## src/rtl/conv_out_serializer.sv

```systemverilog
// Buffers whole pixel words from the conv engine and streams them out one channel per transfer,
// tagging start-of-frame, end-of-line and end-of-frame from the output-map position counters.
module conv_out_serializer #(
  parameter int WIDTH       = 28,
  parameter int HEIGHT      = 28,
  parameter int FILTER_SIZE = 5,
  parameter int DATA_BITS   = 8,
  parameter int CHANNEL_LEN = 3,
  parameter int FIFO_DEPTH  = 4,
  localparam int CH_W       = (CHANNEL_LEN > 1) ? $clog2(CHANNEL_LEN) : 1
) (
  input  logic                             clk,
  input  logic                             rst,
  input  logic                             in_val,
  input  logic [CHANNEL_LEN*DATA_BITS-1:0] data_in,
  output logic                             in_ready,
  output logic [DATA_BITS-1:0]             out_data,
  output logic [CH_W-1:0]                  out_ch,
  output logic                             out_val,
  input  logic                             out_ready,
  output logic                             out_sof,
  output logic                             out_eol,
  output logic                             out_eof,
  output logic                             overflow
);

  localparam int OUT_W  = WIDTH - FILTER_SIZE + 1;
  localparam int OUT_H  = HEIGHT - FILTER_SIZE + 1;
  localparam int WORD_W = CHANNEL_LEN * DATA_BITS;
  localparam int COL_W  = (OUT_W > 1) ? $clog2(OUT_W) : 1;
  localparam int ROW_W  = (OUT_H > 1) ? $clog2(OUT_H) : 1;
  localparam int AW     = $clog2(FIFO_DEPTH);

  logic [WORD_W-1:0] mem_reg [FIFO_DEPTH];
  logic [AW:0]       wr_ptr_reg;
  logic [AW:0]       rd_ptr_reg;
  logic [CH_W-1:0]   ch_reg;
  logic [COL_W-1:0]  col_reg;
  logic [ROW_W-1:0]  row_reg;
  logic              overflow_reg;

  logic              empty;
  logic              full;
  logic              last_ch;
  logic              last_col;
  logic              last_row;
  logic              xfer;
  logic              pop;
  logic              push;
  logic [WORD_W-1:0] head;

  // Extra pointer MSB distinguishes full from empty when the index bits match.
  assign empty    = (wr_ptr_reg == rd_ptr_reg);
  assign full     = (wr_ptr_reg[AW] != rd_ptr_reg[AW]) &&
                    (wr_ptr_reg[AW-1:0] == rd_ptr_reg[AW-1:0]);

  assign last_ch  = (ch_reg == CH_W'(CHANNEL_LEN - 1));
  assign last_col = (col_reg == COL_W'(OUT_W - 1));
  assign last_row = (row_reg == ROW_W'(OUT_H - 1));

  assign out_val  = !empty;
  assign xfer     = out_val & out_ready;
  assign pop      = xfer & last_ch;
  assign in_ready = !full | pop;
  assign push     = in_val & in_ready;

  assign head     = mem_reg[rd_ptr_reg[AW-1:0]];
  assign out_data = head[ch_reg*DATA_BITS +: DATA_BITS];
  assign out_ch   = ch_reg;
  assign overflow = overflow_reg;

  assign out_sof  = out_val & (ch_reg == '0) & (col_reg == '0) & (row_reg == '0);
  assign out_eol  = out_val & last_ch & last_col;
  assign out_eof  = out_eol & last_row;

  // Storage has no reset; validity is tracked entirely by the pointers.
  always_ff @(posedge clk) begin
    if (push) begin
      mem_reg[wr_ptr_reg[AW-1:0]] <= data_in;
    end
  end

  always_ff @(posedge clk) begin
    if (rst) begin
      wr_ptr_reg   <= '0;
      rd_ptr_reg   <= '0;
      ch_reg       <= '0;
      col_reg      <= '0;
      row_reg      <= '0;
      overflow_reg <= 1'b0;
    end else begin
      if (push) begin
        wr_ptr_reg <= wr_ptr_reg + 1'b1;
      end
      if (in_val && !in_ready) begin
        overflow_reg <= 1'b1;
      end
      if (xfer) begin
        if (last_ch) begin
          ch_reg     <= '0;
          rd_ptr_reg <= rd_ptr_reg + 1'b1;
          if (last_col) begin
            col_reg <= '0;
            row_reg <= last_row ? '0 : row_reg + 1'b1;
          end else begin
            col_reg <= col_reg + 1'b1;
          end
        end else begin
          ch_reg <= ch_reg + 1'b1;
        end
      end
    end
  end

endmodule

```

## config.mk

```make
export PLATFORM = ihp-sg13g2
export DESIGN_NAME = conv_out_serializer
export DESIGN_NICKNAME = d
export VERILOG_FILES = /design/src/rtl/conv_out_serializer.sv
export SDC_FILE = /design/constraint.sdc
export NUM_CORES = 1
export LEC_CHECK = 0
export BUFFER_PORTS_ARGS = -buffer_cell sg13g2_buf_4
export CAP_MARGIN = 15
export CORE_MARGIN = 25
export CORE_UTILIZATION = 60
export DETAILED_ROUTE_END_ITERATION = 10
export PLACE_DENSITY = 0.85
export SYNTH_ARGS = -nofsm -noshare
export SYNTH_HDL_FRONTEND = slang
export SYNTH_SLANG_ARGS = --single-unit
```

## constraint.sdc

```tcl
create_clock -name clk -period 1.3 [get_ports clk]
set_input_delay 0.195 -clock clk [delete_from_list [all_inputs] [get_ports clk]]
set_output_delay 0.195 -clock clk [all_outputs]
set_load 0.02 [all_outputs]
```

# Word-level counts from Yosys, hierarchy flattened
# Memory sizes are Yosys's and may differ from the RTL's. A register that Yosys moved wholly into a read port is not among the register bits.
# Cells that the tools add are included.
[word_totals] reg_bits=19 ramBits=96 in_bits=28 output_inout_bits=16 elab_cells=46 memories=1
[mem_list] name="mem_reg" depth=4 width=24 read_ports=1 rd_clocked_by_memory_dff=1 write_ports=1 line_no="34" text="logic [WORD_W-1:0] mem_reg [FIFO_DEPTH];"
[classes] n_addsub=5 eq_ne=6 shifts=1 muxes=7 bitwise=10 reduce_logical=10
[ops] cell="indexed part select 24 x 6 -> 8 bit" count=1
[ops] cell="adder 5 x 1 -> 5 bit (second input constant)" count=2
[ops] cell="equality test 5 bit (second input constant)" count=2
[ops] cell="logical NOT 5 bit" count=2
[ops] cell="2-to-1 mux 5 bit" count=2
[ops] cell="AND 1 bit" count=9
[ops] cell="adder 3 x 1 -> 3 bit (second input constant)" count=2
[ops] cell="2-to-1 mux 2 bit" count=3
[ops] cell="equality test 3 bit" count=1
[ops] cell="logical NOT 1 bit" count=3
[ops] cell="AND reduction 3 bit" count=1
[ops] cell="adder 2 x 1 -> 2 bit (second input constant)" count=1
[ops] cell="equality test 2 bit" count=1
[ops] cell="equality test 2 bit (second input constant)" count=1
[ops] cell="logical AND 1 bit" count=2
[ops] cell="logical NOT 2 bit" count=1
[ops] cell="2-to-1 mux 1 bit" count=2
[ops] cell="AND reduction 2 bit" count=1
[ops] cell="inequality test 1 bit" count=1
[ops] cell="OR 1 bit" count=1

# Longest topological paths before layout
# Gate-level depths: netlist (run 1).
[depth] word_depth=8 ltp_mapped=8 ltp_nobuf=5

# Worst setup path before layout (run 1)
# OpenSTA, ideal clock, no wires.
[synth_path] path_type="reg2out" startpoint="register ch_reg[1], in the netlist out_ch[1]" endpoint="output port out_eof" arrival_ns=1.081 required_ns=1.105 slack_ns=0.024 stages_incl_launch_ff=6 path_buffers=2 path_cell_list="dfrbpq_1 > buf_4 > nor2b_2 > buf_2 > nand3_1 > nor4_1"
[synth_between] elab_chain_len=4
[synth_lines] item="start: declaration" line_no="37" text="logic [CH_W-1:0] ch_reg;"
[synth_lines] item="start signal: assignment" line_no="109" text="ch_reg <= ch_reg + 1'b1;"
[synth_lines] item="equality test 2 bit" line_no="57" text="assign last_ch = (ch_reg == CH_W'(CHANNEL_LEN - 1));"
[synth_lines] item="AND 1 bit (2 in a row)" line_no="73" text="assign out_eol = out_val & last_ch & last_col;"
[synth_lines] item="AND 1 bit" line_no="74" text="assign out_eof = out_eol & last_row;"
[synth_lines] item="end: declaration" line_no="23" text="output logic out_eof,"
# No other way between the ends.

==> flow_metrics.env, run 1 <==
export IMPL_syn_area_sq_um=10500
export IMPL_fin_skew_ps=10.4
export IMPL_ir_drop_mv=13.4
export IMPL_ys_ff_latch=117
export IMPL_power_internal_mw=9.11
export IMPL_setup_tns_ps=-2510
export IMPL_largest_reg_flops=96
export IMPL_ant_nets=0
export IMPL_synthDistinctLibCells=30
export IMPL_grt_usage_pct=8.86
export IMPL_hold_class="in -> reg"
export IMPL_hold_depth=4
export IMPL_drv_fanout=1
export IMPL_r2r_cells=9
export IMPL_htree_levels=5
export IMPL_dp_hpwl_um=13500
export IMPL_yosysSeqAreaShare_pct=54.7
export IMPL_die_h_um=182
export IMPL_first_iter_violations=367
export IMPL_synth_avg_cell_area_sq_um=24.9
export IMPL_place_area_sq_um=11900
export IMPL_grt_setup_unrepaired="yes"
export IMPL_status="complete, but fails checks"
export IMPL_finalHoldViolCount=0
export IMPL_start_util_pct=62.0
export IMPL_max_freq_mhz=626
export IMPL_die_w_um=182
export IMPL_placed_cells=590
export IMPL_start_kind="register"
export IMPL_port_buffers=43
export IMPL_fin_crit_sh_pct=123
export IMPL_path_class="reg -> out"
export IMPL_pin_count=44
export IMPL_p_per_area_nw_per_um2=828
export IMPL_slew_viol_final=0
export IMPL_dr_total_vias=4492
export IMPL_end_kind="output pin"
export IMPL_swShare_pct=21.6
export IMPL_postSynthCellCount=421
export IMPL_clk_latency_ps=430
export IMPL_routed_wl_um=22900
export IMPL_critical_path_max_fanout=4
export IMPL_fin_nets=735
export IMPL_cts_tree="done"
export IMPL_worstPathArrival_ps=1400
export IMPL_power_total_mw=11.6
export IMPL_numCtsBuffers=49
export IMPL_wl_per_cell_um=32.0
export IMPL_violations="fanout limit, setup timing"
export IMPL_clock_sinks=117
export IMPL_worst_slew_pin_slew_ps=222
export IMPL_cp_required_ps=1110
export IMPL_clockBufferDepth=3
export IMPL_min_from="rst"
export IMPL_period_minus_slack_ps=1600
export IMPL_worst_slack_ps=-297
export IMPL_grt_pass1_wl_um=33500
export IMPL_comb_power_share_pct=20.6
export IMPL_p_seq_share_pct=53.7
export IMPL_yosysWarnings=1
export IMPL_setup_violations_final=22
export IMPL_drive_gt1_share_pct=24.0
export IMPL_first_pass_iters=4
export IMPL_rrSetupSlack_ps=-20
export IMPL_holdPathEnd="rd_ptr_reg[2]"
export IMPL_grt_pass1_vias=4582
export IMPL_final_cells=716
export IMPL_core_area_sq_um=16900
export IMPL_leakage_nw=328
export IMPL_clkTransAtPathRegs_ps=40
export IMPL_antenna_found_initial=0
export IMPL_design_area_sq_um=14000
export IMPL_power_switching_mw=2.51
export IMPL_place_congestion=0.502
export IMPL_slew_headroom_pct=91.2
export IMPL_root_buffer="buf_4"
export IMPL_utilization_pct=83.0
export IMPL_grt_overflow=0
export IMPL_r2r_start="out_ch[1]"
export IMPL_hold_slack_ps=93.1
export IMPL_n_antenna_cell=0
export IMPL_syn_to_final_growth_pct=34.0
export IMPL_num_rows=34
export IMPL_drc_errors=0
export IMPL_die_area_sq_um=33200
export IMPL_grt_max_degree=17
export IMPL_power_frac_clock_pct=25.7
export IMPL_taps=0
export IMPL_viasPerCell=6.27
export IMPL_pre_cts_slack_ps=36.7
export IMPL_r2r_end="mem_reg[1][11]"
export IMPL_cap_violations=0
## power groups by stage
stage          registers, mW  clock network [mW]  logic (mW)
2_1_floorplan           6.12                   0        1.41
3_3_place_gp            6.23                   0        1.88
3_5_place_dp            6.27                   0        1.93
4_1_cts                 6.21                2.96        2.20
5_1_grt                 6.31                3.19        2.54
6_report                6.25                2.99        2.39
## synthesized netlist by cell type, drive strengths merged
cell type	instances	area (sq um)
or4	1	14.5
inv	9	54.4
or3	1	12.7
mux4	24	914
a22oi	9	97.6
nor2	8	58.1
dfrbpq	117	5730
xor2	1	14.5
mux2	106	1920
nand2b	4	36.3
nor3	9	81.6
a21oi	8	72.6
nand3	12	109
nand2	23	167
and4	4	58.1
o21ai	11	99.8
nor2b	13	122
nand4	8	87.1
buf	38	640
and3	2	25.4
tiehi	1	7.26
xnor2	3	43.5
nand3b	2	25.4
nor4	7	76.2
## area by class of cell
cell class                 count  area [sq um]
clock buffer                  49           856
clock inverter                11          59.9
fill                         478          2870
inverter                       9          61.7
multi-input combinational    256          4130
sequential                   117          5750
tie                          117           849
timing repair buffer         157          2320
## layout by cell type, fill, tap and decap left out, drive strengths merged, types with 8 or more instances in the layout
cell type    Yosys  layout
a21oi            8       8
a22oi            9       9
buf             38     181
dfrbpq         117     117
dlygate4sd3      0      25
inv              9      20
mux2           106     106
mux4            24      24
nand2           23      23
nand3           12      12
nand4            8       8
nor2             8       8
nor2b           13      13
nor3             9       9
o21ai           11      11
tiehi            1     117
## worst max path at each step
stage / from / to / slack [ps] / depth (start not counted)
floorplan: out_ch[1] / out_eof / 20 / 5
detailed placement: out_ready / mem_reg[3][17] / 40 / 7
CTS: register / out_data[4] / -270 / 5
global placement: out_ready / mem_reg[1][6] / 90 / 8
global route: register / out_data[7] / -370 / 6
finish: register / out_data[2] / -300 / 6
## worst max-delay path, stage by stage (launching register included)
cell      delay, ps
dfrbpq_2        230
buf_2           100
buf_8            80
mux4_1          230
a22oi_1         120
nand2_2         110
buf_8           100
## layer usage
layer	GRT usage [%]	up-vias	routed length, um
Metal5	0	-	3
Metal2	24.0	2147	12900
Metal4	0.389	2	1220
Metal1	-	2123	-
Metal3	12.4	220	8780
## cell families (layout without fill, tap and decap cells)
logic type	count (synthesis)	in the layout	share of synthesized area (%)
compound gates	28	28	2.58
xor+xnor	4	4	0.554
buf+inv	47	226	6.64
flops	117	117	54.7
mux	130	130	27.1
other cells	1	117	0.0693
simple gates	94	94	8.33
## timing repair
| action | CTS | global route |
|---|---|---|
| cloned | 0 | 0 |
| gates resized for setup | 47 | 27 |
| pin swaps | 19 | 12 |
| hold buffers | 25 | 0 |
| setup buffers | 23 | 19 |
| endpoints found under the setup margin | 13 | 94 |
| endpoints found under the hold margin | 98 | 0 |
Note: power is estimated with default switching activity, not from simulation.
==> inputs of run 2 (changes only) <==
- CELL_PAD_IN_SITES_DETAIL_PLACEMENT: not set -> 1
- CELL_PAD_IN_SITES_GLOBAL_PLACEMENT: not set -> 2
- CORE_UTILIZATION: 60 -> 45
==> run 2 against run 1 <==
Against the previous run:
- global-route usage decreased by 2.1 points
- routed wire length fell by 11%
- critical path type unchanged
- the run still ends with fanout limit, setup timing unresolved
- die area increased by 24%
- via count fell by 14%
==> flow_metrics.env, run 2 (synthesis results as in run 1) <==
export IMPL_setup_tns_ps=-1780
export IMPL_ant_nets=0
export IMPL_violations="fanout limit, setup timing"
export IMPL_path_class="reg -> out"
export IMPL_cp_top_family="buffers and inverters"
export IMPL_power_frac_clock_pct=37.9
export IMPL_core_area_sq_um=22400
export IMPL_ir_drop_mv=13.8
export IMPL_setup_violations_final=13
export IMPL_n_antenna_cell=0
export IMPL_antenna_found_initial=0
export IMPL_first_iter_violations=211
export IMPL_numCtsBuffers=49
export IMPL_wl_per_cell_um=30.4
export IMPL_num_rows=39
export IMPL_final_common_cell="tiehi"
export IMPL_worst_slack_ps=-207
export IMPL_fin_skew_ps=7.28
export IMPL_grt_pass1_wl_um=31600
export IMPL_die_area_sq_um=41000
export IMPL_worstPathArrival_ps=1310
export IMPL_power_switching_mw=2.67
export IMPL_cp_required_ps=1110
export IMPL_pin_count=44
export IMPL_syn_to_final_growth_pct=32.3
export IMPL_slew_headroom_pct=91.9
export IMPL_cap_violations=0
export IMPL_taps=0
export IMPL_place_area_sq_um=11800
export IMPL_clk_latency_ps=370
export IMPL_power_total_mw=13.5
export IMPL_crit_chain="buf_16 -> buf_2 -> buf_8 -> mux4_1 -> nand2_1 -> nand2_1 -> buf_4"
export IMPL_root_buffer="buf_8"
export IMPL_fin_nets=686
export IMPL_die_w_um=203
export IMPL_clkTransAtPathRegs_ps=20
export IMPL_end_kind="output pin"
export IMPL_max_freq_mhz=664
export IMPL_clockBufferDepth=3
export IMPL_most_common_layout_cells="tiehi (117), mux2_1 (106), dfrbpq_1 (106), buf_4 (52), buf_8 (50)"
export IMPL_design_area_sq_um=13900
export IMPL_comb_power_share_pct=15.7
export IMPL_die_h_um=203
export IMPL_grt_pass1_vias=4389
export IMPL_grt_setup_unrepaired="yes"
export IMPL_fin_crit_sh_pct=116
export IMPL_largest_reg_flops=96
export IMPL_holdBufCountCts=0
export IMPL_swShare_pct=19.8
export IMPL_pre_cts_slack_ps=21.3
export IMPL_htree_levels=5
export IMPL_grt_usage_pct=6.72
export IMPL_power_internal_mw=10.8
export IMPL_leakage_nw=593
export IMPL_crit_slowest_cell="dfrbpq_2"
export IMPL_drc_errors=0
export IMPL_port_buffers=43
export IMPL_start_kind="register"
export IMPL_start_util_pct=46.8
export IMPL_critical_path_max_fanout=8
export IMPL_cts_tree="done"
export IMPL_hold_class="in -> reg"
export IMPL_crit_path_frequent_cell="nand2_1"
export IMPL_dr_total_vias=3849
export IMPL_p_seq_share_pct=46.4
export IMPL_period_minus_slack_ps=1510
export IMPL_cpPeakStageDelay_ps=260
export IMPL_slew_viol_final=0
export IMPL_place_congestion=0.473
export IMPL_status="complete, but fails checks"
export IMPL_routed_wl_um=20300
export IMPL_drive_gt1_share_pct=23.8
export IMPL_finalHoldViolCount=0
export IMPL_p_per_area_nw_per_um2=973
export IMPL_grt_overflow=0
export IMPL_drv_fanout=1
export IMPL_grt_max_degree=17
export IMPL_viasPerCell=5.77
export IMPL_worst_slew_pin_slew_ps=204
export IMPL_first_pass_iters=4
export IMPL_clock_sinks=117
export IMPL_crit_buf_inv=4
export IMPL_dp_hpwl_um=14100
-- run 2: through the flow --
step	std cells	util, %	hold slack, ps
2_1_floorplan	537	-	299
3_3_place_gp	585	53.0	279
3_5_place_dp	585	53.0	285
4_1_cts	660	61.4	8.87
5_1_grt	667	62.0	5.63
6_report	667	62.0	32.8
-- run 2: per-layer routing --
metal / wire, um / GRT usage (%) / part of all wire, % / vias up
Metal5: 0 / 0 / 0 / -
Metal4: 157 / 0 / 0.77 / 0
Metal3: 8370 / 10.3 / 41 / 36
Metal2: 11800 / 17.4 / 58 / 1786
Metal1: - / - / - / 2027
-- run 2: power groups by stage --
stage          combinational (mW)  sequential (mW)  clock, mW
2_1_floorplan                1.41             6.12          0
4_1_cts                      2.09             6.26       5.16
5_1_grt                      2.31             6.32       5.37
3_5_place_dp                 1.93             6.28          0
3_3_place_gp                 1.88             6.25          0
6_report                     2.12             6.25       5.11
-- run 2: area by class of cell --
class	count	area, sq um
inverter	9	56.2
multi-input combinational	256	4100
fill	1260	8500
timing repair buffer	108	1540
clock buffer	49	1500
sequential	117	5750
tie	117	849
clock inverter	11	59.9
-- run 2: worst reg2reg max path: stages (launching register included) --
cell	delay [ps]
dfrbpq_1	220
xor2_1	170
buf_2	140
nand2_1	60
o21ai_1	140
buf_4	170
buf_8	110
mux2_1	170
-- run 2: repair_timing --
item	in CTS	in global routing
endpoints found under the setup margin	13	102
gates resized for setup	39	15
setup buffers	15	8
pin swaps	18	13
-- run 2: worst paths after layout --
check / startpoint / end / slack (ps) / cells after the start
min reg2reg: overflow / overflow / 280 / 2
max: register / out_data[6] / -210 / 7
max reg2reg: wr_ptr_reg[2] / mem_reg[1][7] / 10 / 7
min: in_val / overflow / 30 / 3
==> inputs of run 3 (changes only) <==
- CORE_UTILIZATION: 45 -> 48
- PLACE_DENSITY: 0.85 -> not set
- PLACE_DENSITY_LB_ADDON: not set -> 0.1
- clock period: 1.3 -> 1.8 ns (I/O delays scaled with it)
==> run 3 against run 2 <==
Against the previous run:
- the flow finishes with violations (fanout limit)
- total power down 29%
- sequential share of layout area rose by 1.9 points
- clock power decreased by 28%
- global-route usage increased by 0.089 points
- routed wire length fell by 4.3%
- non-clock buffer count decreased by 24
- sequential power fell by 28%
- final cell count shrank 3.6%
- critical path type unchanged
==> flow_metrics.env, run 3 (synthesis results as in run 1) <==
export IMPL_status="complete, but fails checks"
export IMPL_violations="fanout limit"
export IMPL_numCtsBuffers=49
export IMPL_grt_max_degree=17
export IMPL_setup_tns_ps=0
export IMPL_worstPathArrival_ps=1400
export IMPL_finalHoldViolCount=0
export IMPL_clock_sinks=117
export IMPL_clockBufferDepth=3
export IMPL_holdPathEnd="wr_ptr_reg[1]"
export IMPL_end_kind="output pin"
export IMPL_hold_class="in -> reg"
export IMPL_grt_usage_pct=6.81
export IMPL_hold_slack_ps=68.7
export IMPL_core_area_sq_um=21100
export IMPL_crit_path_frequent_cell="nand2_1"
export IMPL_n_antenna_cell=0
export IMPL_root_buffer="buf_8"
export IMPL_setup_violations_final=0
export IMPL_largest_reg_flops=96
export IMPL_fill_cells=1182
export IMPL_clkTransAtPathRegs_ps=20
export IMPL_p_per_area_nw_per_um2=724
export IMPL_final_common_cell="tiehi"
export IMPL_slew_viol_final=0
export IMPL_min_from="rst"
export IMPL_worst_slew_pin_slew_ps=290
export IMPL_cts_tree="done"
export IMPL_taps=0
export IMPL_viasPerCell=5.90
export IMPL_fin_crit_sh_pct=93.1
export IMPL_dp_hpwl_um=14300
export IMPL_num_rows=38
export IMPL_r2r_end="mem_reg[3][20]"
export IMPL_crit_buf_inv=2
export IMPL_crit_slowest_cell="mux4_1"
export IMPL_place_congestion=0.487
export IMPL_start_kind="register"
export IMPL_grt_pass1_wl_um=30100
export IMPL_fin_nets=662
export IMPL_die_w_um=198
export IMPL_grt_setup_unrepaired="no"
export IMPL_drive_gt1_share_pct=16.8
export IMPL_antenna_found_initial=0
export IMPL_place_area_sq_um=11600
export IMPL_ir_drop_mv=6.54
export IMPL_first_pass_iters=4
export IMPL_pin_count=44
export IMPL_p_seq_share_pct=47.3
export IMPL_drc_errors=0
export IMPL_power_switching_mw=1.89
export IMPL_cap_violations=0
export IMPL_leakage_nw=540
export IMPL_routed_wl_um=19400
export IMPL_power_frac_clock_pct=38.7
export IMPL_htree_levels=5
export IMPL_r2r_cells=6
export IMPL_r2r_start="out_ch[1]"
export IMPL_path_class="reg -> out"
export IMPL_crit_chain="buf_1 -> mux4_1 -> nand2_1 -> nand2_1 -> buf_4"
export IMPL_power_internal_mw=7.67
export IMPL_hold_depth=2
export IMPL_grt_overflow=0
export IMPL_cpPeakStageDelay_ps=330
export IMPL_critical_path_max_fanout=6
export IMPL_wl_per_cell_um=30.2
export IMPL_period_minus_slack_ps=1670
export IMPL_die_h_um=198
export IMPL_ant_nets=0
export IMPL_syn_to_final_growth_pct=26.1
export IMPL_cp_top_family="multiplexers"
export IMPL_start_util_pct=49.6
export IMPL_multi_input_area_sq_um=4040
export IMPL_design_area_sq_um=13200
export IMPL_port_buffers=43
export IMPL_most_common_layout_cells="tiehi (117), dfrbpq_1 (115), mux2_1 (106), buf_4 (47), buf_8 (33)"
export IMPL_dr_total_vias=3796
export IMPL_first_iter_violations=164
export IMPL_rrSetupSlack_ps=240
export IMPL_grt_pass1_vias=4226
export IMPL_die_area_sq_um=39100
export IMPL_slew_headroom_pct=88.4
export IMPL_comb_power_share_pct=14.0
export IMPL_max_freq_mhz=597
export IMPL_clk_latency_ps=370
export IMPL_drv_fanout=1
export IMPL_cp_required_ps=1530
export IMPL_fin_skew_ps=8.88
export IMPL_swShare_pct=19.7
export IMPL_seq_area_sq_um=5740
run 3: power by group through the flow:
stage	combinational, mW	clock [mW]	sequential, mW
global placement	1.33	0	4.53
CTS	1.36	3.72	4.53
detailed placement	1.35	0	4.55
finish	1.34	3.69	4.52
floorplan	1.02	0	4.42
global route	1.47	3.87	4.57
run 3: worst reg2reg max path: stages (launching register included):
cell and delay [ps]:
dfrbpq_1 250, nand3b_1 210, buf_1 140, nand4_1 60
and4_1 350, buf_2 240, mux2_1 190
run 3: final cells by class:
type | instances | share of cell area, %
Inverter | 9 | 0.412
Timing Repair Buffer | 84 | 7.31
Sequential cell | 117 | 43.4
Clock buffer | 49 | 11.4
Clock inverter | 11 | 0.453
Tie cell | 117 | 6.43
Multi-Input combinational cell | 256 | 30.6
run 3: worst max-delay path by stage:
stage | cells past startpoint | startpoint | end
after floorplan | 5 | out_ch[1] | out_eof
after global placement | 7 | out_ready | mem_reg[2][21]
after detailed placement | 6 | out_ready | mem_reg[3][20]
after CTS | 5 | register | out_data[2]
after global routing | 5 | out_ch[1] | out_data[2]
final | 5 | register | out_data[1]
run 3: layer usage:
metal	up-vias	share of wire, %	global-route usage [%]	wire length [um]
Metal2	1756	56	17.6	11000
Metal1	1976	-	-	-
Metal5	-	0.10	0	20
Metal3	60	42	10.4	8130
Metal4	4	1.6	0	314
run 3: timing repair:
action / in CTS / in global routing
cloned: 0 / 0
pin swaps: 0 / 1
setup buffers: 0 / 2
endpoints found under the setup margin: 4 / 4
hold buffers: 0 / 0
gates resized for setup: 4 / 1
run 3: metrics by stage:
| step | util, % | power, mW | setup slack, ps | cells |
|---|---|---|---|---|
| global placement | 55.0 | 5.85 | 234 | 581 |
| detailed placement | 55.0 | 5.90 | 194 | 581 |
| finish | 62.6 | 9.56 | 125 | 643 |
| global route | 62.6 | 9.91 | 11.1 | 643 |
| floorplan | - | 5.44 | 449 | 537 |
| CTS | 62.5 | 9.61 | 47.6 | 641 |
